The PDK used here is ASAP7 with modified .lib files: the timing, capacitance and power values were changed, while the .lef, .gds and wire RC files are unchanged. All results below are for the modified .lib, and differ from what the original PDK gives.

`config.mk`:
```
export PLATFORM = asap7
export DESIGN_NAME = mgmt_gpio_ctrl
export DESIGN_NICKNAME = d
export VERILOG_FILES = /design/src/rtl/mgmt_gpio_ctrl.sv
export SDC_FILE = /design/constraint.sdc
export NUM_CORES = 1
export LEC_CHECK = 0
export BC_NLDM_LIB_FILES = /design/modified/asap7sc7p5t_AO_RVT_FF_nldm_211120.lib /design/modified/asap7sc7p5t_INVBUF_RVT_FF_nldm_220122.lib /design/modified/asap7sc7p5t_OA_RVT_FF_nldm_211120.lib /design/modified/asap7sc7p5t_SIMPLE_RVT_FF_nldm_211120.lib /design/modified/asap7sc7p5t_SEQ_RVT_FF_nldm_220123.lib
export BUFFER_PORTS_ARGS = -buffer_cell BUFx2_ASAP7_75t_R
export CAP_MARGIN = 10
export CORE_ASPECT_RATIO = 1.2
export CORE_MARGIN = 1.5
export CORE_UTILIZATION = 26
export CORNER = BC
export CTS_CLUSTER_DIAMETER = 15
export CTS_CLUSTER_SIZE = 16
export DETAILED_ROUTE_END_ITERATION = 10
export PLACE_DENSITY = 0.42
export SKIP_LAST_GASP = 1
export SLEW_MARGIN = 25
export SYNTH_ARGS = -nofsm -noshare
export SYNTH_HDL_FRONTEND = slang
export SYNTH_SLANG_ARGS = --single-unit
```
`constraint.sdc`:
```
# times in ps, capacitances in fF
create_clock -name wb_clk_i -period 710 [get_ports wb_clk_i]
set_clock_uncertainty 5 [all_clocks]
set_input_delay 71 -clock wb_clk_i [delete_from_list [all_inputs] [get_ports wb_clk_i]]
set_output_delay 71 -clock wb_clk_i [all_outputs]
set_load 1 [all_outputs]
```
`src/rtl/mgmt_gpio_ctrl.sv`:
```
// Management GPIO pad controller: Wishbone regs, blink sequencer,
// pad input sync with sticky edge flag. Optional macro: MGMT_GPIO_IRQ_EN.
//
// Ports:
//   wb_clk_i, wb_rst_i        clock, sync active-high reset
//   wb_cyc_i/stb_i/we_i       Wishbone cycle, strobe, write enable
//   wb_sel_i[3:0]             byte lane select
//   wb_adr_i[3:0]             byte address, [3:2] = register index
//   wb_dat_i/wb_dat_o[31:0]   write / read data (read valid with ack)
//   wb_ack_o                  single-cycle acknowledge
//   gpio_in_pad               asynchronous pad input
//   gpio_out_pad              pad output value
//   gpio_outenb_pad           output enable, active low
//   gpio_inenb_pad            input enable, active low
//   gpio_mode0/1_pad          pad drive mode
//   gpio_irq                  edge interrupt (0 without MGMT_GPIO_IRQ_EN)
module mgmt_gpio_ctrl #(
  parameter int PW          = 24,
  parameter int SYNC_STAGES = 2
) (
  input  logic        wb_clk_i,
  input  logic        wb_rst_i,
  input  logic        wb_cyc_i,
  input  logic        wb_stb_i,
  input  logic        wb_we_i,
  input  logic [3:0]  wb_sel_i,
  input  logic [3:0]  wb_adr_i,
  input  logic [31:0] wb_dat_i,
  output logic [31:0] wb_dat_o,
  output logic        wb_ack_o,
  input  logic        gpio_in_pad,
  output logic        gpio_out_pad,
  output logic        gpio_outenb_pad,
  output logic        gpio_inenb_pad,
  output logic        gpio_mode0_pad,
  output logic        gpio_mode1_pad,
  output logic        gpio_irq
);

  typedef enum logic [1:0] {
    S_IDLE,
    S_HIGH,
    S_LOW
  } state_t;

  localparam logic [PW-1:0] ONE = PW'(1);

  logic                   r_ack;
  logic [31:0]            r_dat;
  logic [5:0]             r_ctrl;
  logic [PW-1:0]          r_period;
  logic [PW-1:0]          r_cnt;
  logic [7:0]             r_count;
  state_t                 r_state;
  logic [SYNC_STAGES-1:0] r_sync;
  logic                   r_prev;
  logic                   r_flag;
  logic                   r_out;
  logic                   r_outenb;
  logic                   r_inenb;
  logic                   r_mode0;
  logic                   r_mode1;

  logic        w_req;
  logic        w_wr;
  logic        w_wr_ctrl;
  logic        w_wr_per;
  logic        w_wr_cnt;
  logic        w_wr_stat;
  logic [31:0] w_wmask;
  logic [PW-1:0] w_pmask;
  logic [PW-1:0] w_eff_m1;
  logic        w_hit;
  logic        w_busy;
  logic        w_blink_q;
  logic        w_sync;
  logic        w_edge;
  logic        w_irq_en;
  logic [31:0] w_rdata;
  logic        w_unused;

  assign w_req     = wb_cyc_i & wb_stb_i;
  // Writes commit on the edge that closes the ack cycle.
  assign w_wr      = w_req & wb_we_i & r_ack;
  assign w_wr_ctrl = w_wr & (wb_adr_i[3:2] == 2'd0) & wb_sel_i[0];
  assign w_wr_per  = w_wr & (wb_adr_i[3:2] == 2'd1);
  assign w_wr_cnt  = w_wr & (wb_adr_i[3:2] == 2'd2) & wb_sel_i[0];
  assign w_wr_stat = w_wr & (wb_adr_i[3:2] == 2'd3) & wb_sel_i[0];

  assign w_wmask = {{8{wb_sel_i[3]}}, {8{wb_sel_i[2]}},
                    {8{wb_sel_i[1]}}, {8{wb_sel_i[0]}}};
  assign w_pmask = w_wmask[PW-1:0];

  // Period 0 behaves as 1; >= lets a shortened period end the phase.
  assign w_eff_m1  = (r_period == '0) ? '0 : r_period - ONE;
  assign w_hit     = (r_cnt >= w_eff_m1);
  assign w_busy    = (r_state != S_IDLE);
  assign w_blink_q = (r_state == S_HIGH);

  assign w_sync = r_sync[SYNC_STAGES-1];
  assign w_edge = w_sync ^ r_prev;

  assign w_unused = &{1'b0, wb_adr_i[1:0], wb_dat_i};

  always_comb begin
    w_rdata = '0;
    unique case (wb_adr_i[3:2])
      2'd0: w_rdata = {26'd0, r_ctrl};
      2'd1: w_rdata = 32'(r_period);
      2'd2: w_rdata = {24'd0, r_count};
      2'd3: w_rdata = {28'd0, w_irq_en, w_busy, r_flag, w_sync};
      default: w_rdata = '0;
    endcase
  end

  always_ff @(posedge wb_clk_i) begin
    if (wb_rst_i) begin
      r_ack <= 1'b0;
      r_dat <= '0;
    end else begin
      r_ack <= w_req & ~r_ack;
      r_dat <= (w_req & ~r_ack & ~wb_we_i) ? w_rdata : '0;
    end
  end

  // Pad control pins only follow CTRL when it is written, so the
  // reset drive (input enabled) holds until software configures it.
  always_ff @(posedge wb_clk_i) begin
    if (wb_rst_i) begin
      r_ctrl   <= '0;
      r_period <= '0;
      r_outenb <= 1'b1;
      r_inenb  <= 1'b0;
      r_mode0  <= 1'b0;
      r_mode1  <= 1'b0;
    end else begin
      if (w_wr_ctrl) begin
        r_ctrl   <= wb_dat_i[5:0];
        r_outenb <= ~wb_dat_i[1];
        r_inenb  <= ~wb_dat_i[2];
        r_mode0  <= wb_dat_i[3];
        r_mode1  <= wb_dat_i[4];
      end
      if (w_wr_per) begin
        r_period <= (r_period & ~w_pmask)
                  | (wb_dat_i[PW-1:0] & w_pmask);
      end
    end
  end

  always_ff @(posedge wb_clk_i) begin
    if (wb_rst_i) begin
      r_state <= S_IDLE;
      r_cnt   <= '0;
      r_count <= '0;
    end else if (w_wr_cnt) begin
      r_state <= S_HIGH;
      r_cnt   <= '0;
      r_count <= wb_dat_i[7:0];
    end else begin
      unique case (r_state)
        S_IDLE: begin
          r_cnt <= '0;
        end
        S_HIGH: begin
          if (w_hit) begin
            r_state <= S_LOW;
            r_cnt   <= '0;
          end else begin
            r_cnt <= r_cnt + ONE;
          end
        end
        S_LOW: begin
          if (w_hit) begin
            r_cnt <= '0;
            if (r_count == 8'd1) begin
              r_state <= S_IDLE;
              r_count <= '0;
            end else if (r_count == 8'd0) begin
              r_state <= S_HIGH;
            end else begin
              r_state <= S_HIGH;
              r_count <= r_count - 8'd1;
            end
          end else begin
            r_cnt <= r_cnt + ONE;
          end
        end
        default: begin
          r_state <= S_IDLE;
          r_cnt   <= '0;
        end
      endcase
    end
  end

  always_ff @(posedge wb_clk_i) begin
    if (wb_rst_i) begin
      r_out <= 1'b0;
    end else begin
      r_out <= (r_ctrl[5] & w_busy) ? w_blink_q : r_ctrl[0];
    end
  end

  always_ff @(posedge wb_clk_i) begin
    if (wb_rst_i) begin
      r_sync <= '0;
      r_prev <= 1'b0;
      r_flag <= 1'b0;
    end else begin
      r_sync <= {r_sync[SYNC_STAGES-2:0], gpio_in_pad};
      r_prev <= w_sync;
      // A new edge beats a simultaneous W1C.
      if (w_edge) begin
        r_flag <= 1'b1;
      end else if (w_wr_stat & wb_dat_i[1]) begin
        r_flag <= 1'b0;
      end
    end
  end

`ifdef MGMT_GPIO_IRQ_EN
  logic r_irq_en;
  logic r_irq;

  always_ff @(posedge wb_clk_i) begin
    if (wb_rst_i) begin
      r_irq_en <= 1'b0;
      r_irq    <= 1'b0;
    end else begin
      if (w_wr_stat) begin
        r_irq_en <= wb_dat_i[3];
      end
      r_irq <= r_flag & r_irq_en;
    end
  end

  assign w_irq_en = r_irq_en;
  assign gpio_irq = r_irq;
`else
  assign w_irq_en = 1'b0;
  assign gpio_irq = 1'b0;
`endif

  assign wb_ack_o        = r_ack;
  assign wb_dat_o        = r_dat;
  assign gpio_out_pad    = r_out;
  assign gpio_outenb_pad = r_outenb;
  assign gpio_inenb_pad  = r_inenb;
  assign gpio_mode0_pad  = r_mode0;
  assign gpio_mode1_pad  = r_mode1;

endmodule

```
`asap7_excerpts/config.mk`:
```
# From asap7/config.mk (excerpt)
# The design's config.mk overrides what is set with ?=.
export DONT_USE_CELLS          = *x1p*_ASAP7* *xp*_ASAP7*
export DONT_USE_CELLS          += SDF* ICG*
export PLACE_DENSITY ?= 0.60
export MIN_ROUTING_LAYER       ?= M2
export MIN_CLK_ROUTING_LAYER   ?= M4
export MAX_ROUTING_LAYER       ?= M7
```
`asap7_excerpts/tech.lef`:
```
# From asap7/lef/asap7_tech_1x_201209.lef (excerpt)
LAYER M1
  TYPE ROUTING ;
  DIRECTION VERTICAL ;
  PITCH 0.036 ;
  WIDTH 0.018 ;
END M1
LAYER M2
  TYPE ROUTING ;
  DIRECTION HORIZONTAL ;
  WIDTH 0.018 ;
  PITCH 0.045 0.036 ;
END M2
LAYER M3
  TYPE ROUTING ;
  DIRECTION VERTICAL ;
  PITCH 0.036 ;
  WIDTH 0.018 ;
END M3
LAYER M4
  TYPE ROUTING ;
  DIRECTION HORIZONTAL ;
  PITCH 0.048 ;
  WIDTH 0.024 ;
END M4
LAYER M5
  TYPE ROUTING ;
  DIRECTION VERTICAL ;
  PITCH 0.048 ;
  WIDTH 0.024 ;
END M5
LAYER M6
  TYPE ROUTING ;
  DIRECTION HORIZONTAL ;
  PITCH 0.064 ;
  WIDTH 0.032 ;
END M6
LAYER M7
  TYPE ROUTING ;
  DIRECTION VERTICAL ;
  PITCH 0.064 ;
  WIDTH 0.032 ;
  TYPE ROUTING ;
  DIRECTION VERTICAL ;
END M7
# From asap7/lef/asap7sc7p5t_28_R_1x_220121a.lef (excerpt)
SITE asap7sc7p5t
  CLASS CORE ;
  SIZE 0.054 BY 0.270 ;
END asap7sc7p5t
```
`asap7_excerpts/setRC.tcl`:
```
# From asap7/setRC.tcl (excerpt)
# kohm/um and fF/um, for estimates until the routed wires are extracted.
set_layer_rc -layer M2 -resistance 4.62311E-02 -capacitance 1.84542E-01
set_layer_rc -layer M3 -resistance 3.63251E-02 -capacitance 1.53955E-01
set_layer_rc -layer M4 -resistance 2.03083E-02 -capacitance 1.89434E-01
set_layer_rc -layer M5 -resistance 1.93005E-02 -capacitance 1.71593E-01
set_layer_rc -layer M6 -resistance 1.18619E-02 -capacitance 1.76146E-01
set_layer_rc -layer M7 -resistance 1.25311E-02 -capacitance 1.47030E-01
set_wire_rc -signal -resistance 3.23151E-02 -capacitance 1.73323E-01
set_wire_rc -clock -resistance 5.13971E-02 -capacitance 1.44549E-01
```
`asap7_excerpts/modified/cells.lib`:
```
/* Modified .lib (not the original ASAP7 values) */
/* Excerpt of the modified library that the flow read. Cells: for some kinds of gate, the type with
   the most total area after synthesis of run 1. Some cells of the worst setup path after layout of
   run 1 are included. Delay tables are given for some arcs of that path, cut to the rows and
   columns near its slews and loads. Of an arc's conditions, only those that set its delay on the
   path are kept. The other tables are samples, cut to their first index points. Units and nominal
   conditions, the same in each file, are given once. Everything else is left out. */
/* /design/modified/asap7sc7p5t_AO_RVT_FF_nldm_211120.lib (modified) */
library (asap7sc7p5t_AO_RVT_FF_nldm_211120) {
  delay_model : table_lookup;
  capacitive_load_unit (1,ff);
  leakage_power_unit : "1pW";
  time_unit : "1ps";
  voltage_unit : "1V";
  nom_voltage : 0.77;
  lu_table_template (delay_template_7x7_x1) {
    variable_1 : input_net_transition;
    variable_2 : total_output_net_capacitance;
  }
  cell (AO21x1_ASAP7_75t_R) {
    area : 0.08748;
    leakage_power () {
      value : 36.9068;
    }
    pin (Y) {
      direction : output;
      function : "(A1 * A2) + (B)";
      timing () {
        related_pin : "A1";
        timing_sense : positive_unate;
        timing_type : combinational;
        cell_rise (delay_template_7x7_x1) {
          index_1 ("10, 20, 40, 80");
          index_2 ("1.44, 2.88, 5.76");
          values ( \
            "31.5292, 39.813, 55.4725", \
            "34.5735, 42.9455, 58.6857", \
            "38.7321, 47.2062, 63.1098", \
            "44.5344, 53.1381, 69.0828" \
          );
        }
      }
    }
    pin (A1) {
      direction : input;
      capacitance : 0.558007;
      rise_capacitance : 0.558007;
      fall_capacitance : 0.550437;
    }
    pin (A2) {
      direction : input;
      capacitance : 0.570756;
      rise_capacitance : 0.570756;
      fall_capacitance : 0.570601;
    }
    pin (B) {
      direction : input;
      capacitance : 0.571017;
      rise_capacitance : 0.564136;
      fall_capacitance : 0.571017;
    }
  }
}
/* /design/modified/asap7sc7p5t_INVBUF_RVT_FF_nldm_220122.lib (modified) */
library (asap7sc7p5t_INVBUF_RVT_FF_nldm_211120) {
  lu_table_template (delay_template_7x7_x1) {
    variable_1 : input_net_transition;
    variable_2 : total_output_net_capacitance;
  }
  cell (BUFx2_ASAP7_75t_R) {
    area : 0.0729;
    leakage_power () {
      value : 41.7497;
    }
    pin (Y) {
      direction : output;
      function : "A";
      timing () {
        related_pin : "A";
        timing_sense : positive_unate;
        timing_type : combinational;
        cell_rise (delay_template_7x7_x1) {
          index_1 ("5, 10");
          index_2 ("1.44, 2.88");
          values ( \
            "24.7677, 29.2314", \
            "27.7437, 32.1961" \
          );
        }
      }
    }
    pin (A) {
      direction : input;
      capacitance : 0.455863;
      rise_capacitance : 0.455863;
      fall_capacitance : 0.455598;
    }
  }
  cell (INVx1_ASAP7_75t_R) {
    area : 0.04374;
    leakage_power () {
      value : 24.4622;
    }
    pin (Y) {
      direction : output;
      function : "!A";
      timing () {
        related_pin : "A";
        timing_sense : negative_unate;
        timing_type : combinational;
        cell_rise (delay_template_7x7_x1) {
          index_1 ("5, 10, 20");
          index_2 ("0.72, 1.44, 2.88");
          values ( \
            "8.59726, 11.8663, 18.2675", \
            "11.0438, 14.6499, 21.0223", \
            "14.5062, 19.2962, 26.8441" \
          );
        }
      }
    }
    pin (A) {
      direction : input;
      capacitance : 0.799948;
      rise_capacitance : 0.799903;
      fall_capacitance : 0.799948;
    }
  }
}
/* /design/modified/asap7sc7p5t_OA_RVT_FF_nldm_211120.lib (modified) */
library (asap7sc7p5t_OA_RVT_FF_nldm_211120) {
  lu_table_template (delay_template_7x7_x1) {
    variable_1 : input_net_transition;
    variable_2 : total_output_net_capacitance;
  }
  power_lut_template (power_template_7x7_x1) {
    variable_1 : input_transition_time;
    variable_2 : total_output_net_capacitance;
  }
  cell (OA211x2_ASAP7_75t_R) {
    area : 0.11664;
    leakage_power () {
      value : 104.376;
    }
    pin (Y) {
      direction : output;
      function : "(A1 * B * C) + (A2 * B * C)";
      timing () {
        related_pin : "A1";
        timing_sense : positive_unate;
        timing_type : combinational;
        cell_rise (delay_template_7x7_x1) {
          index_1 ("5, 10, 20");
          index_2 ("1.44, 2.88");
          values ( \
            "26.909, 30.9185", \
            "28.8824, 32.7588", \
            "32.6818, 36.6524" \
          );
        }
      }
      internal_power () {
        related_pin : "C";
        when : "(!A1 * A2 * B)";
        rise_power (power_template_7x7_x1) {
          index_1 ("5, 10");
          index_2 ("1.44, 2.88, 5.76");
          values ( \
            "0.249127, 0.25564, 0.265664", \
            "0.246817, 0.253109, 0.26322" \
          );
        }
      }
    }
    pin (A1) {
      direction : input;
      capacitance : 0.492461;
      rise_capacitance : 0.488341;
      fall_capacitance : 0.492461;
    }
    pin (A2) {
      direction : input;
      capacitance : 0.519081;
      rise_capacitance : 0.518761;
      fall_capacitance : 0.519081;
    }
    pin (B) {
      direction : input;
      capacitance : 0.397685;
      rise_capacitance : 0.397685;
      fall_capacitance : 0.391565;
    }
    pin (C) {
      direction : input;
      capacitance : 0.407008;
      rise_capacitance : 0.407008;
      fall_capacitance : 0.399619;
    }
  }
}
/* /design/modified/asap7sc7p5t_SIMPLE_RVT_FF_nldm_211120.lib (modified) */
library (asap7sc7p5t_SIMPLE_RVT_FF_nldm_250407) {
  lu_table_template (delay_template_7x7) {
    variable_1 : input_net_transition;
    variable_2 : total_output_net_capacitance;
  }
  power_lut_template (power_template_7x7) {
    variable_1 : input_transition_time;
    variable_2 : total_output_net_capacitance;
  }
  cell (AND3x1_ASAP7_75t_R) {
    area : 0.08748;
    cell_leakage_power : 53.5203;
    leakage_power () {
      value : 53.5203;
    }
    pin (Y) {
      direction : output;
      function : "(A * B * C)";
      timing () {
        related_pin : "B";
        timing_sense : positive_unate;
        timing_type : combinational;
        cell_rise (delay_template_7x7) {
          index_1 ("80, 160");
          index_2 ("2.88, 5.76, 11.52");
          values ( \
            "44.3162, 55.1186, 75.5126", \
            "52.1108, 62.9723, 83.3028" \
          );
        }
      }
    }
    pin (A) {
      direction : input;
      capacitance : 0.646789;
      rise_capacitance : 0.645898;
      fall_capacitance : 0.646789;
    }
    pin (B) {
      direction : input;
      capacitance : 0.606323;
      rise_capacitance : 0.606323;
      fall_capacitance : 0.595263;
    }
    pin (C) {
      direction : input;
      capacitance : 0.638963;
      rise_capacitance : 0.638963;
      fall_capacitance : 0.627143;
    }
  }
  cell (AND4x1_ASAP7_75t_R) {
    area : 0.10206;
    pin (Y) {
      direction : output;
      function : "(A * B * C * D)";
      timing () {
        related_pin : "D";
        timing_sense : positive_unate;
        timing_type : combinational;
        cell_rise (delay_template_7x7) {
          index_1 ("20, 40, 80, 160");
          index_2 ("5.76, 11.52");
          values ( \
            "51.8709, 72.3728", \
            "54.077, 74.6538", \
            "57.2039, 77.9546", \
            "62.1261, 83.0473" \
          );
        }
      }
    }
    pin (A) {
      direction : input;
      capacitance : 0.651014;
      rise_capacitance : 0.649824;
      fall_capacitance : 0.651014;
    }
    pin (B) {
      direction : input;
      capacitance : 0.60772;
      rise_capacitance : 0.60772;
      fall_capacitance : 0.597283;
    }
    pin (C) {
      direction : input;
      capacitance : 0.60599;
      rise_capacitance : 0.60599;
      fall_capacitance : 0.594626;
    }
    pin (D) {
      direction : input;
      capacitance : 0.623755;
      rise_capacitance : 0.623755;
      fall_capacitance : 0.61167;
    }
  }
  cell (MAJx2_ASAP7_75t_R) {
    area : 0.13122;
    cell_leakage_power : 93.9919;
    leakage_power () {
      value : 93.9919;
    }
    pin (Y) {
      direction : output;
      function : "(A * B) + (A * C) + (B * C)";
      timing () {
        related_pin : "A";
        timing_sense : positive_unate;
        timing_type : combinational;
        cell_rise (delay_template_7x7) {
          index_1 ("5, 10");
          index_2 ("1.44, 2.88, 5.76");
          values ( \
            "22.7743, 26.2978, 32.3254", \
            "24.7536, 28.2717, 34.2846" \
          );
        }
      }
    }
    pin (A) {
      direction : input;
      capacitance : 0.66669;
      rise_capacitance : 0.66669;
      fall_capacitance : 0.666381;
    }
    pin (B) {
      direction : input;
      capacitance : 1.26321;
      rise_capacitance : 1.25205;
      fall_capacitance : 1.26321;
    }
    pin (C) {
      direction : input;
      capacitance : 1.08783;
      rise_capacitance : 1.08526;
      fall_capacitance : 1.08783;
    }
  }
  cell (NAND2x1_ASAP7_75t_R) {
    area : 0.08748;
    cell_leakage_power : 41.623;
    leakage_power () {
      value : 41.623;
    }
    pin (Y) {
      direction : output;
      function : "(!A) + (!B)";
      internal_power () {
        related_pin : "B";
        rise_power (power_template_7x7) {
          index_1 ("5, 10, 20");
          index_2 ("0.72, 1.44");
          values ( \
            "0.207194, 0.22653", \
            "0.188973, 0.205749", \
            "0.182531, 0.192567" \
          );
        }
      }
    }
    pin (A) {
      direction : input;
      capacitance : 1.19767;
      rise_capacitance : 1.19767;
      fall_capacitance : 1.16029;
    }
    pin (B) {
      direction : input;
      capacitance : 1.19941;
      rise_capacitance : 1.19762;
      fall_capacitance : 1.19941;
    }
  }
  cell (NAND2x2_ASAP7_75t_R) {
    area : 0.1458;
    pin (Y) {
      direction : output;
      function : "(!A) + (!B)";
      timing () {
        related_pin : "A";
        timing_sense : negative_unate;
        timing_type : combinational;
        cell_rise (delay_template_7x7) {
          index_1 ("20, 40");
          index_2 ("5.76, 11.52, 23.04");
          values ( \
            "33.0297, 46.6664, 73.6629", \
            "43.7612, 58.9899, 86.0288" \
          );
        }
      }
    }
    pin (A) {
      direction : input;
      capacitance : 2.32999;
      rise_capacitance : 2.32999;
      fall_capacitance : 2.26017;
    }
    pin (B) {
      direction : input;
      capacitance : 2.46615;
      rise_capacitance : 2.46192;
      fall_capacitance : 2.46615;
    }
  }
  cell (NOR2x1_ASAP7_75t_R) {
    area : 0.08748;
    cell_leakage_power : 23.3952;
    leakage_power () {
      value : 23.3952;
    }
    pin (Y) {
      direction : output;
      function : "(!A * !B)";
      timing () {
        related_pin : "A";
        timing_sense : negative_unate;
        timing_type : combinational;
        cell_rise (delay_template_7x7) {
          index_1 ("5, 10, 20");
          index_2 ("0.72, 1.44, 2.88");
          values ( \
            "12.9738, 16.5859, 23.6507", \
            "15.3041, 19.0315, 26.1317", \
            "18.3064, 22.7505, 30.6399" \
          );
        }
      }
    }
    pin (A) {
      direction : input;
      capacitance : 1.28554;
      rise_capacitance : 1.24225;
      fall_capacitance : 1.28554;
    }
    pin (B) {
      direction : input;
      capacitance : 1.30294;
      rise_capacitance : 1.30294;
      fall_capacitance : 1.30063;
    }
  }
  cell (OR3x1_ASAP7_75t_R) {
    area : 0.08748;
    cell_leakage_power : 45.1402;
    leakage_power () {
      value : 45.1402;
    }
    pin (Y) {
      direction : output;
      function : "(A) + (B) + (C)";
      timing () {
        related_pin : "A";
        timing_sense : positive_unate;
        timing_type : combinational;
        cell_fall (delay_template_7x7) {
          index_1 ("20, 40, 80");
          index_2 ("0.72, 1.44, 2.88");
          values ( \
            "32.6769, 36.4549, 42.7594", \
            "39.2691, 43.1753, 49.6422", \
            "49.0707, 53.0559, 59.5688" \
          );
        }
      }
    }
    pin (A) {
      direction : input;
      capacitance : 0.77136;
      rise_capacitance : 0.77136;
      fall_capacitance : 0.769911;
    }
    pin (B) {
      direction : input;
      capacitance : 0.723561;
      rise_capacitance : 0.709723;
      fall_capacitance : 0.723561;
    }
    pin (C) {
      direction : input;
      capacitance : 0.762596;
      rise_capacitance : 0.747132;
      fall_capacitance : 0.762596;
    }
  }
  cell (TIELOx1_ASAP7_75t_R) {
    area : 0.04374;
    cell_leakage_power : 0.726705;
    leakage_power () {
      value : 0.726705;
    }
    pin (L) {
      direction : output;
      function : "0";
    }
  }
  cell (XNOR2x2_ASAP7_75t_R) {
    area : 0.16038;
    cell_leakage_power : 134.298;
    leakage_power () {
      value : 134.298;
    }
    pin (Y) {
      direction : output;
      function : "(A * B) + (!A * !B)";
      timing () {
        related_pin : "B";
        timing_sense : negative_unate;
        timing_type : combinational;
        when : "!A";
        cell_fall (delay_template_7x7) {
          index_1 ("20, 40");
          index_2 ("1.44, 2.88");
          values ( \
            "46.763, 51.1416", \
            "51.2295, 55.5679" \
          );
        }
      }
    }
    pin (A) {
      direction : input;
      capacitance : 1.27704;
      rise_capacitance : 1.26948;
      fall_capacitance : 1.27704;
    }
    pin (B) {
      direction : input;
      capacitance : 1.19692;
      rise_capacitance : 1.19692;
      fall_capacitance : 1.0835;
    }
  }
}
/* /design/modified/asap7sc7p5t_SEQ_RVT_FF_nldm_220123.lib (modified) */
library (asap7sc7p5t_SEQ_RVT_FF_nldm_220123) {
  lu_table_template (delay_template_7x7) {
    variable_1 : input_net_transition;
    variable_2 : total_output_net_capacitance;
  }
  power_lut_template (passive_power_template_7x1) {
    variable_1 : input_transition_time;
  }
  cell (DFFHQNx1_ASAP7_75t_R) {
    area : 0.2916;
    leakage_power () {
      value : 88.9118;
    }
    pin (QN) {
      direction : output;
      function : "IQN";
      timing () {
        related_pin : "CLK";
        timing_sense : non_unate;
        timing_type : rising_edge;
        cell_rise (delay_template_7x7) {
          index_1 ("20, 40, 80, 160");
          index_2 ("2.88, 5.76");
          values ( \
            "62.5387, 74.757", \
            "67.5101, 79.7269", \
            "73.9754, 86.194", \
            "82.3651, 94.5965" \
          );
        }
      }
    }
    pin (CLK) {
      direction : input;
      capacitance : 0.464589;
      rise_capacitance : 0.46053;
      fall_capacitance : 0.464589;
      internal_power () {
        when : "(!D * !QN)";
        fall_power (passive_power_template_7x1) {
          index_1 ("5, 10");
          values ( \
            "1.02921, 1.0209" \
          );
        }
      }
    }
    pin (D) {
      direction : input;
      capacitance : 0.553001;
      rise_capacitance : 0.553001;
      fall_capacitance : 0.551138;
    }
    ff (IQN,IQNN) {
      clocked_on : "CLK";
      next_state : "!D";
    }
  }
}
```
(results with the modified .lib)
# ---- Yosys cells after proc, flatten, opt, wreduce, memory -nomap -nowiden
# Index checks and enable logic that the tools add are counted.
dict set report totals {
  mem_count 0
  ramBits 0
  input_bits 46
  register_bits 106
  rom_bits 0
  elab_cells 88
  latch_bits 0
  output_inout_bits 39
}
dict set report classes {
  n_reduce_logical 15
  muxes 15
  shift 0
  div 0
  eq_ne 12
  addsub 3
  bitwise_logic 26
  n_lt_le_gt_ge 1
  multipliers 0
}
# operator n
set op_table {}
lappend op_table {{$pmux W32 S4} 1}
lappend op_table {{$and A24 B24 Y24} 2}
lappend op_table {{$mux W8} 5}
lappend op_table {{$add A24 B1 Y24 const B} 1}
lappend op_table {{$ge A24 B24 Y1} 1}
lappend op_table {{$logic_not A24 Y1} 1}
lappend op_table {{$mux W24} 1}
lappend op_table {{$not A24 Y24} 1}
lappend op_table {{$or A24 B24 Y24} 1}
lappend op_table {{$sub A24 B1 Y24 const B} 1}
lappend op_table {{$and A1 B1 Y1} 14}
lappend op_table {{$ne A3 B3 Y1 const B} 3}
lappend op_table {{$reduce_and A3 Y1} 3}
lappend op_table {{$eq A8 B1 Y1 const B} 1}
lappend op_table {{$logic_not A8 Y1} 1}
lappend op_table {{$reduce_bool A2 Y1} 4}
lappend op_table {{$sub A8 B1 Y8 const B} 1}
lappend op_table {{$not A1 Y1} 7}
lappend op_table {{$eq A2 B2 Y1 const B} 3}
lappend op_table {{$ne A2 B2 Y1 const B} 3}
lappend op_table {{$pmux W2 S3} 1}
lappend op_table {{$reduce_or A2 Y1} 3}
lappend op_table {{$mux W1} 5}
lappend op_table {{$eq A2 B1 Y1 const B} 2}
lappend op_table {{4 further kinds} 6}

# ---- Depth between registers and ports, before layout
# Gate-level depths: netlist of run 1.
dict set report depth {
  depth_word 8
  mapped_depth 15
  mapped_depth_nobuf 11
}

# ---- Worst setup path before layout of run 1
# No wires, ideal clock.
dict set report synth_timing {
  path_type {reg2reg}
  from {register r_period[5]}
  to {register r_count[2]}
  setup_time_ps 16.0
  arrival_time_ps 601.0
  path_slack_ps 88.1
  required_ps 689.0
  period_less_slack_ps 621.9
  stages_incl_launch_ff 16
  n_path_buf 4
  cell_sequence {DFFHQNx1 BUFx6f AND4x1 BUFx6f AND3x1 BUFx6f AND5x2 AO21x1 XNOR2x2 OR4x1 OR3x1 AO21x2 NAND2x2 BUFx12f AOI211x1 AO21x2}
}
dict set report synth_via {
  elab_chain_len 5
  elab_cells_between_ends 6
  classes_between {add/sub: 1; order compare: 1; mux: 1; reduce/logical: 3}
}
# item line_no
set synth_rtl {}
lappend synth_rtl {{start, declared} 51} ;# logic [PW-1:0] r_period;
lappend synth_rtl {{start signal, assigned} 145} ;# r_period <= (r_period & ~w_pmask)
lappend synth_rtl {{$sub A24 B1 Y24 or $logic_not A24 Y1 (tied branches)} 95} ;# assign w_eff_m1 = (r_period == '0) ? '0 : r_period - ONE;
lappend synth_rtl {{$mux W24 (*)} 95}
lappend synth_rtl {{$ge A24 B24 Y1 (*)} 96} ;# assign w_hit = (r_cnt >= w_eff_m1);
lappend synth_rtl {{$reduce_bool A2 Y1 (no source line) (*)} n/a}
lappend synth_rtl {{$reduce_and A3 Y1 (no source line) (*)} n/a}
lappend synth_rtl {{end signal, assigned} 159} ;# r_count <= wb_dat_i[7:0];
lappend synth_rtl {{end signal, assigned} 183} ;# r_count <= r_count - 8'd1;
lappend synth_rtl {{end, declared} 53} ;# logic [7:0] r_count;
# Mark *: on every way between the ends. The rest lies on a longest branch, timed or not.
# A chain may end at the register's enable or synchronous reset.

# ---- Worst setup path in the final report of run 1
dict set report layout_timing {
  from {register r_period[7]}
  to {register r_count[2]}
}
# The elaborated chain is that of the path after synthesis.

# ---- Use of the excerpt's cells after synthesis of run 1
# lib_cell n total_area_um2
set synth_cell_usage {}
lappend synth_cell_usage {DFFHQNx1 96 27.994}
lappend synth_cell_usage {OA211x2 46 5.365}
lappend synth_cell_usage {NAND2x1 61 5.336}
lappend synth_cell_usage {AND3x1 42 3.674}
lappend synth_cell_usage {BUFx2 49 3.572}
lappend synth_cell_usage {INVx1 70 3.062}
lappend synth_cell_usage {XNOR2x2 19 3.047}
lappend synth_cell_usage {AO21x1 33 2.887}
lappend synth_cell_usage {NOR2x1 28 2.449}
lappend synth_cell_usage {AND4x1 20 2.041}
lappend synth_cell_usage {OR3x1 22 1.925}
lappend synth_cell_usage {NAND2x2 4 0.583}
lappend synth_cell_usage {MAJx2 4 0.525}
lappend synth_cell_usage {TIELOx1 1 0.044}
lappend synth_cell_usage {{types not in the excerpt (32)} 159 19.114}
lappend synth_cell_usage {{all cells} 654 81.619}

# ---- Worst setup path after layout of run 1, arc by arc
# Extracted parasitics: loads include the wires, and delays are computed at the effective capacitance, not at the whole load.
dict set report layout_launch {
  path_type {reg2reg}
  launch_clk_at_ps 96.5
}
# lib_cell arc edges wire_delay_in_ps in_slew_ps load_fF arc_delay_ps t_out_ps
set layout_path_arcs {}
lappend layout_path_arcs {DFFHQNx1 CLK->QN rise->rise 0.0 41.4 4.38 74.0 170.5}
lappend layout_path_arcs {AND4x1 D->Y rise->rise 0.2 47.4 9.65 66.1 236.8}
lappend layout_path_arcs {AND3x1 B->Y rise->rise 4.4 88.9 8.76 66.1 307.3}
lappend layout_path_arcs {AND5x2 D->Y rise->rise 1.6 77.5 1.91 49.4 358.3}
lappend layout_path_arcs {AO21x1 A1->Y rise->rise 0.2 18.8 2.69 41.3 399.7}
lappend layout_path_arcs {XNOR2x2 B->Y rise->fall 0.3 39.8 0.89 49.5 449.5}
lappend layout_path_arcs {OR4x1 D->Y fall->fall 0.1 13.1 2.12 46.9 496.6}
lappend layout_path_arcs {OR3x1 A->Y fall->fall 0.4 26.2 0.82 35.2 532.2}
lappend layout_path_arcs {AO21x2 B->Y fall->fall 0.1 13.7 4.99 51.4 583.7}
lappend layout_path_arcs {NAND2x2 A->Y fall->rise 1.8 36.9 11.33 55.7 641.1}
lappend layout_path_arcs {AO21x1 A1->Y rise->rise 2.3 78.3 2.91 52.9 696.3}
lappend layout_path_arcs {AO21x2 A1->Y rise->rise 0.4 44.5 0.63 39.1 735.7}
dict set report layout_path_end {
  arrival_time_ps 735.8
  required_ps 789.3
  path_slack_ps 53.5
}

(results with the modified .lib)
==> results of run 1 <==
-- routing by layer --
metal	track usage [%]	vias to the layer above	wire length, um
M3	11.2	218	961
M4	1.52	44	96
M5	1.29	0	53
M7	0	-	0
M2	10.5	3094	707
M1	-	2321	-
M6	0	0	0
-- worst min-delay path, cell delays in order --
cell    delay, ps
BUFx2          20
BUFx2          25
AND2x2         18
-- layout by cell type, fill, tap and decap left out, drive strengths merged, types with 4 or more instances in the layout --
cell type,synthesis,final
OR2,15,15
AND2,30,30
OA21,16,16
INV,70,73
DFFHQN,96,96
OAI21,7,7
AND5,8,8
TIELO,1,9
OA211,46,46
AOI21,7,7
XNOR2,22,22
NOR2,28,28
NAND2,65,65
XOR2,6,6
BUF,68,119
MAJ,4,4
OA22,4,4
OR5,4,4
AO221,8,8
OR3,23,23
AND3,42,42
AND4,21,21
AO21,36,36
OR4,8,8
-- power by group through the flow --
stage                     sequential, mW  combinational [mW]  clock [mW]
after floorplan                    0.299              0.0295           0
after global placement             0.299              0.0322           0
after detailed placement           0.299              0.0323           0
after CTS                          0.288              0.0344       0.123
after global routing               0.289              0.0369       0.128
final                              0.288              0.0348       0.119
-- worst paths after layout --
check | to | slack [ps] | depth (start not counted)
setup / recovery | r_count[2] | 54 | 11
hold / removal | r_sync[0] | 11 | 3
hold reg to reg | r_sync[1] | 60 | 1
setup reg to reg | r_count[2] | 54 | 11
-- logic make-up (layout without fill, tap and decap cells) --
family          Yosys count  in the layout  share of synthesized area [%]
simple gates            246            246                           28.0
flops                    96             96                           34.3
compound gates          141            141                           20.1
buf+inv                 138            193                           11.3
xor+xnor                 28             28                           5.57
other cells               1              9                         0.0536
fa+ha+maj                 4              4                          0.643
-- stage by stage --
stage          utilization [%]  hold WS (ps)
6_report                  29.1          11.1
5_1_grt                   29.1          2.85
4_1_cts                   28.9         0.207
3_5_place_dp              27.9          47.5
3_3_place_gp              27.9          47.2
2_1_floorplan                -          45.8
-- state kept, by name, indices dropped and copies added, names as in the netlist, 2 cells and up --
signal and count:
r_sync 2, r_period 24, r_state 2, r_cnt 24, r_ctrl 6, r_count 8, wb_dat_o 24
-- synthesized netlist by cell type (7+ instances only) --
master | number | area [sq um]
NAND2x1 | 61 | 5.34
OA21x2 | 16 | 1.63
INVx1 | 70 | 3.06
AO221x1 | 7 | 1.02
AND5x1 | 7 | 0.816
DFFHQNx1 | 96 | 28.0
OR2x2 | 15 | 1.31
AND3x1 | 42 | 3.67
OR3x1 | 22 | 1.92
BUFx2 | 49 | 3.57
XNOR2x2 | 19 | 3.05
AND4x1 | 20 | 2.04
AND2x2 | 30 | 2.62
OA211x2 | 46 | 5.37
OR4x1 | 8 | 0.816
AOI21x1 | 7 | 0.816
BUFx6f | 12 | 1.75
OAI21x1 | 7 | 0.816
NOR2x1 | 28 | 2.45
AO21x1 | 33 | 2.89
-- area by class of cell --
cell class	instances	area share, %
Multi-Input combinational cell	419	49.3
Sequential cell	96	31.1
Timing Repair Buffer	107	8.96
Tap cell	142	4.60
Inverter	70	3.40
Clock buffer	12	1.60
Clock inverter	4	0.615
Tie cell	9	0.437
==> impl_metrics.tcl, run 1 <==
set metrics [dict create \
    path_max_fanout 12 \
    rows 71 \
    final_antenna_net_count 0 \
    power_mw 0.442 \
    min-delay-start "gpio_in_pad" \
    rsz0062_at_grt "no" \
    finalNonFillerCells 859 \
    internal_power_mw 0.352 \
    crit_chain "AND4x1 -> AND3x1 -> AND5x2 -> AO21x1 -> XNOR2x2 -> OR4x1 -> OR3x1 -> AO21x2 -> NAND2x2 -> AO21x1 -> AO21x2" \
    io_pins 85 \
    die_x_um 19.2 \
    timing.final.crit_period_ps 656 \
    postSynth.asyncResetShare_pct 0 \
    io_buffers 64 \
    finalMaxSlewViolations 0 \
    startpoint "r_period[7]" \
    fin_area_sq_um 90.0 \
    wl_um 1820 \
    worstSetupStartpointType "register" \
    yosysUniqueCellTypes 46 \
    cts_post_setup_buffers_inserted 0 \
    routedWlPerCell_um 2.12 \
    seq_area_sq_um 28.0 \
    clk_pin_slew_ps 42 \
    drive_above_1_share_pct 38.6 \
    critical-path-top-delay-family "simple AND/OR/NAND/NOR gates" \
    vias_per_cell 6.61 \
    crit_type "register to register" \
    finalSetupViolCount 0 \
    grt.overflow.total 0 \
    leakagePower_nw 40.6 \
    dr_total_vias 5677 \
    swShare_pct 20.4 \
    reg2reg_from "r_period[7]" \
    hold_viol 0 \
    antenna_cells 0 \
    synth-seq-cells 96 \
    avgSynthCellArea_sq_um 0.125 \
    coreArea_sq_um 310 \
    crit_arrival_ps 736 \
    cts_tree "built" \
    fin_crit_sh_pct 92.5 \
    cpPeakStageDelay_ps 74 \
    p_per_area_nw_per_um2 4910 \
    path_buf_inv 0 \
    placed_cell_area_sq_um 86.2 \
    drc 0 \
    grt_pass1_vias 5418 \
    fillers 1453 \
    drv_cap 0 \
    drtIter0Drc 104 \
    dieArea_sq_um 430 \
    synth.cell_area_sq_um 81.6 \
    multi_input_area_sq_um 44.4 \
    grt_max_degree 41 \
    yosys_warnings 1 \
    hpwl_um 1420 \
    hold_buffers 19 \
    cts_resized 0 \
    track_usage_pct 5.11 \
    cpMaxStageDelayCell "DFFHQNx1" \
    gp_congestion 0.529 \
    slew_headroom_pct 47.3 \
    hold_class "primary input to register" \
    cts_num_sinks 96 \
    place_inst 818 \
    worstPathRequired_ps 789 \
    worstMarginPinSlew_ps 169 \
    dieHeight_um 22.4 \
    grt_pass1_wl_um 2840 \
    critPathCaptureType "register" \
    dp_slack_ps 55.8 \
    status "complete, no violations" \
    drtPass1Iterations 3 \
    start_util_pct 26.4 \
    clock.fmax_ghz 1.52 \
    power.net_switching_mw 0.0900 \
    area_delta_synth_final_pct 10.3 \
    cts-root-buf "BUFx4" \
    fin_nets 758 \
    clockBufferDepth 2 \
    comb_power_share_pct 7.9 \
    setup-tns-final_ps 0 \
    ys_seq_area_share_pct 34.3 \
    htreeDepth 3 \
    setup_slack_ps 53.5 \
    irDropWorstVdd_uv 1460 \
    seqPwrFrac_pct 65.2 \
    clk_latency_ps 98 \
    synthFlopType "DFFHQNx1" \
    cts_buffers 9 \
    netlist_instances 654 \
    power.share.clock_pct 26.9 \
]
No activity file was read; power rests on OpenSTA's default activity.
==> run 2, diff against run 1 <==
--- a/config.mk
+++ b/config.mk
@@ -9,13 +9,13 @@
 export BUFFER_PORTS_ARGS = -buffer_cell BUFx2_ASAP7_75t_R
 export CAP_MARGIN = 10
 export CORE_ASPECT_RATIO = 1.2
-export CORE_MARGIN = 1.5
-export CORE_UTILIZATION = 26
+export CORE_UTILIZATION = 51
 export CORNER = BC
 export CTS_CLUSTER_DIAMETER = 15
 export CTS_CLUSTER_SIZE = 16
 export DETAILED_ROUTE_END_ITERATION = 10
-export PLACE_DENSITY = 0.42
+export PLACE_DENSITY = 0.71
+export RECOVER_POWER = 50
 export SKIP_LAST_GASP = 1
 export SLEW_MARGIN = 25
 export SYNTH_ARGS = -nofsm -noshare
(results with the modified .lib)
==> impl_metrics.tcl, run 2 (synthesized netlist as in run 1, its figures left out) <==
set metrics [dict create \
    cts_tree "built" \
    drive_above_1_share_pct 37.8 \
    coreArea_sq_um 158 \
    worstMarginPinSlew_ps 168 \
    fin_nets 748 \
    antenna_cells 0 \
    path_max_fanout 12 \
    place_inst 767 \
    hpwl_um 1160 \
    leakagePower_nw 39.8 \
    htreeDepth 3 \
    cts_buffers 9 \
    crit_path_end "r_count[2]" \
    hold_viol 0 \
    fillers 859 \
    power_mw 0.432 \
    setup_slack_ps 49.6 \
    rows 51 \
    hold_class "primary input to register" \
    dieArea_sq_um 215 \
    clk_pin_slew_ps 44 \
    cts-root-buf "BUFx4" \
    final_antenna_net_count 0 \
    start_util_pct 51.5 \
    cts_resized 0 \
    slew_headroom_pct 47.7 \
    status "complete, no violations" \
    finalNonFillerCells 809 \
    critPathCaptureType "register" \
    clockBufferDepth 2 \
    cts_num_sinks 96 \
    finalMaxSlewViolations 0 \
    worst_r2r_endpoint "r_count[2]" \
    drtPass1Iterations 4 \
    clk_latency_ps 101 \
    irDropWorstVdd_uv 1120 \
    routedWlPerCell_um 1.87 \
    io_buffers 64 \
    crit_arrival_ps 740 \
    grt_pass1_vias 5461 \
    dr_total_vias 5674 \
    wl_um 1510 \
    startpoint "r_period[4]" \
    r2r_cells 11 \
    p_per_area_nw_per_um2 4940 \
    finalSetupViolCount 0 \
    grt.overflow.total 0 \
    mostFrequentLayoutCell "DFFHQNx1" \
    cts_post_setup_buffers_inserted 0 \
    setup-tns-final_ps 0 \
    gp_congestion 0.536 \
    clock.fmax_ghz 1.51 \
    dieHeight_um 15.9 \
    reg2reg_from "r_period[4]" \
    grt_max_degree 41 \
    worstPathRequired_ps 790 \
    drv_cap 0 \
    drtIter0Drc 130 \
    io_pins 85 \
    hold_buffers 20 \
    worstSetupStartpointType "register" \
    most-common-layout-cells "DFFHQNx1, BUFx2, INVx1" \
    fin_util_pct 55.3 \
    rsz0062_at_grt "no" \
    fin_crit_sh_pct 93.0 \
    area_delta_synth_final_pct 7.23 \
    dp_slack_ps 56.4 \
    crit_type "register to register" \
    grt_pass1_wl_um 2410 \
    drc 0 \
    rrSetupSlack_ps 50 \
    die_x_um 13.5 \
    vias_per_cell 7.01 \
    track_usage_pct 8.74 \
    timing.final.crit_period_ps 660 \
]
run 2: cell count changes in the layout (fill, tap and decap cells not counted):
cell | before | now
BUFx3 | 18 | 6
BUFx2 | 89 | 91
BUFx4 | 11 | 9
INVx3 | 2 | 0
INVx4 | 1 | 3
INVx5 | 0 | 2
BUFx16f | 1 | 0
CKINVDCx5p33 | 1 | 0
INVx2 | 0 | 1
INVx6 | 0 | 1
run 2: worst min-delay path by stage:
stage	start	depth (start not counted)	to	slack, ps
detailed placement	wb_ack_o	1	wb_ack_o	48
global route	gpio_in_pad	3	r_sync[0]	0.7
CTS	wb_dat_i[5]	2	r_ctrl[5]	0.7
global placement	wb_ack_o	1	wb_ack_o	48
finish	gpio_in_pad	3	r_sync[0]	9
floorplan	wb_ack_o	1	wb_ack_o	46
run 2: layer usage:
layer,vias to the layer above,global-route usage [%],wire [um]
M5,0,3.64,81
M3,290,19.5,802
M7,-,0,0
M4,71,1.87,105
M2,3013,17.3,520
M6,0,0,0
M1,2300,-,-
run 2: area by class of cell:
class / count / area (sq um) / area share, %
inverter: 70 / 3.06 / 3.50
clock buffer: 9 / 0.919 / 1.05
tie: 9 / 0.394 / 0.450
sequential: 96 / 28.0 / 32.0
tap: 102 / 2.97 / 3.40
timing repair buffer: 97 / 7.16 / 8.18
multi-input combinational: 419 / 44.4 / 50.7
clock inverter: 7 / 0.642 / 0.733
run 2: power breakdown:
group | leakage [nW] | internal (mW) | switching [mW]
Sequential | 9.32 | 0.288 | 0.000727
Clock | 0.696 | 0.0346 | 0.0752
Combinational | 29.8 | 0.0151 | 0.0189
Total | 39.8 | 0.338 | 0.0948
run 2: through the flow:
step           hold slack [ps]  instance area (sq um)
6_report                  8.85                   87.5
5_1_grt                  0.732                   87.5
4_1_cts                  0.740                   87.1
3_5_place_dp              48.1                   84.1
3_3_place_gp              47.7                   84.1
2_1_floorplan             45.8                   82.0
run 2: worst max-delay path: stages (launching register included):
cell      delay, ps
DFFHQNx1         83
AND4x1           73
AND3x1           66
AND5x2           49
AO21x1           40
XNOR2x2          49
OR4x1            46
OR3x1            35
AO21x2           50
NAND2x2          54
AO21x1           51
AO21x2           38
==> run 3, diff against run 2 <==
--- a/config.mk
+++ b/config.mk
@@ -14,7 +14,7 @@
 export CTS_CLUSTER_DIAMETER = 15
 export CTS_CLUSTER_SIZE = 16
 export DETAILED_ROUTE_END_ITERATION = 10
-export PLACE_DENSITY = 0.71
+export PLACE_DENSITY = 0.74
 export RECOVER_POWER = 50
 export SKIP_LAST_GASP = 1
 export SLEW_MARGIN = 25
==> constraint.sdc (replaced) <==
# times in ps, capacitances in fF
create_clock -name wb_clk_i -period 545 [get_ports wb_clk_i]
set_clock_uncertainty 5 [all_clocks]
set_input_delay 54.5 -clock wb_clk_i [delete_from_list [all_inputs] [get_ports wb_clk_i]]
set_output_delay 54.5 -clock wb_clk_i [all_outputs]
set_load 1 [all_outputs]
(results with the modified .lib)
==> impl_metrics.tcl, run 3 (synthesized netlist as in run 1, its figures left out) <==
set metrics [dict create \
    status "finished with violations" \
    violations "negative setup slack" \
    routedWlPerCell_um 1.81 \
    power.share.clock_pct 26.9 \
    grt_max_degree 41 \
    whs_endpoint "r_ctrl[4]" \
    worst_r2r_endpoint "r_count[3]" \
    critPathCaptureType "register" \
    track_usage_pct 9.25 \
    cts_tree "built" \
    rrSetupSlack_ps -39 \
    setup_slack_ps -38.8 \
    slew_headroom_pct 46.4 \
    timing.final.crit_period_ps 584 \
    place_inst 836 \
    cp.depth 12 \
    most-common-layout-cells "BUFx2, DFFHQNx1, INVx1" \
    worstPathRequired_ps 640 \
    worstHoldPathCells 3 \
    power_mw 0.588 \
    rsz0062_at_grt "yes" \
    path_buf_inv 1 \
    crit_type "register to register" \
    internal_power_mw 0.461 \
    hold_viol 0 \
    start_util_pct 51.5 \
    final_antenna_net_count 0 \
    finalNonFillerCells 902 \
    crit_arrival_ps 679 \
    dr_total_vias 6206 \
    htreeDepth 3 \
    antenna_cells 0 \
    fin_crit_sh_pct 107 \
    clockBufferDepth 2 \
    clock.fmax_ghz 1.71 \
    cts_num_sinks 96 \
    io_pins 85 \
    finalMaxSlewViolations 0 \
    wl_m3_um 854 \
    clk_pin_slew_ps 44 \
    cts-root-buf "BUFx4" \
    drtPass1Iterations 4 \
    multi_input_area_sq_um 44.8 \
    swShare_pct 21.7 \
    fillers 810 \
    vias_per_cell 6.88 \
    p_per_area_nw_per_um2 6120 \
    area_delta_synth_final_pct 17.8 \
    dp_slack_ps -47.7 \
    min-delay-start "wb_dat_i[4]" \
    clk_latency_ps 102 \
    cpPeakStageDelay_ps 60 \
    reg2reg_from "r_period[1]" \
    die_x_um 13.5 \
    drv_cap 0 \
    wl_m4_um 138 \
    drive_above_1_share_pct 45.6 \
    drc 0 \
    power.net_switching_mw 0.127 \
    leakagePower_nw 45.7 \
    grt_pass1_wl_um 2570 \
    wl_um 1630 \
    whs_ps 11.3 \
    dieHeight_um 15.9 \
    irDropWorstVdd_uv 1920 \
    worstSetupStartpointType "register" \
    comb_power_share_pct 9.2 \
    placed_cell_area_sq_um 90.4 \
    mostFrequentLayoutCell "BUFx2" \
    fin_nets 841 \
    seqPwrFrac_pct 63.9 \
    hpwl_um 1210 \
    drtIter0Drc 152 \
    critical-path-top-delay-family "simple AND/OR/NAND/NOR gates" \
    hold_class "primary input to register" \
    cpMaxStageDelayCell "DFFHQNx1" \
    grt_pass1_vias 5940 \
    coreArea_sq_um 158 \
    io_buffers 64 \
    worstMarginPinSlew_ps 171 \
    dieArea_sq_um 215 \
    setup-tns-final_ps -700 \
    fin_util_pct 60.7 \
    path_max_fanout 5 \
    r2r_cells 12 \
    crit_chain "AND4x2 -> BUFx6f -> AND4x1 -> XNOR2x2 -> NOR2x1 -> OR4x1 -> OR4x1 -> AO211x2 -> AO21x2 -> NAND2x2 -> AOI211x1 -> AO21x2" \
    grt.overflow.total 0 \
    fin_area_sq_um 96.2 \
    gp_congestion 0.551 \
    finalSetupViolCount 34 \
    cts_buffers 9 \
    wl_m2_um 552 \
    rows 51 \
    seq_area_sq_um 28.0 \
]
==> run 3: cell count changes in the layout (fill, tap and decap cells not counted), sizes merged <==
cell / previous run / this run
BUF: 106 / 199
INV: 77 / 76
NAND2: 65 / 66
==> run 3: power by group through the flow <==
| stage | registers (mW) | clock network [mW] | logic (mW) |
|---|---|---|---|
| final | 0.376 | 0.158 | 0.0541 |
| after global routing | 0.376 | 0.168 | 0.0563 |
| after CTS | 0.376 | 0.159 | 0.0513 |
| after detailed placement | 0.389 | 0 | 0.0440 |
| after global placement | 0.389 | 0 | 0.0435 |
| after floorplan | 0.389 | 0 | 0.0382 |
==> run 3: cell type report <==
| cell class | instances | area share [%] |
|---|---|---|
| Clock buffer | 10 | 1.29 |
| Tap cell | 102 | 3.09 |
| Multi-Input combinational cell | 420 | 46.6 |
| Clock inverter | 6 | 0.606 |
| Timing Repair Buffer | 189 | 15.7 |
| Tie cell | 9 | 0.409 |
| Inverter | 70 | 3.18 |
| Sequential cell | 96 | 29.1 |
==> run 3: worst min-delay path, cell delays in order <==
cell	delay [ps]
BUFx2	20
BUFx2	30
OA211x2	33
==> run 3: per-layer routing <==
metal  vias to the layer above  part of all wire (%)  global-route usage, %
M1                        2486                     -                      -
M5                           2                   5.2                   3.79
M4                          74                   8.5                   2.30
M3                         340                    52                   19.8
M7                           -                     0                      0
M2                        3304                    34                   19.0
M6                           0                     0                      0
==> run 3: how the worst max path moves through the flow <==
stage                      startpoint          to  slack, ps
after global placement    r_period[2]  r_state[1]        -35
after CTS                 r_period[1]  r_count[3]        -37
after floorplan           r_period[4]  r_count[2]        -68
final                     r_period[1]  r_count[3]        -39
after detailed placement  r_period[0]  r_count[2]        -48
after global routing      r_period[1]  r_count[3]        -58
==> run 3: what timing repair did <==
action	CTS	global route
hold buffers	31	18
pin swaps	12	4
setup buffers	0	0
endpoints found under the setup margin	34	34
hold endpoints to repair	33	19
resized for setup	10	0
cloned	1	0
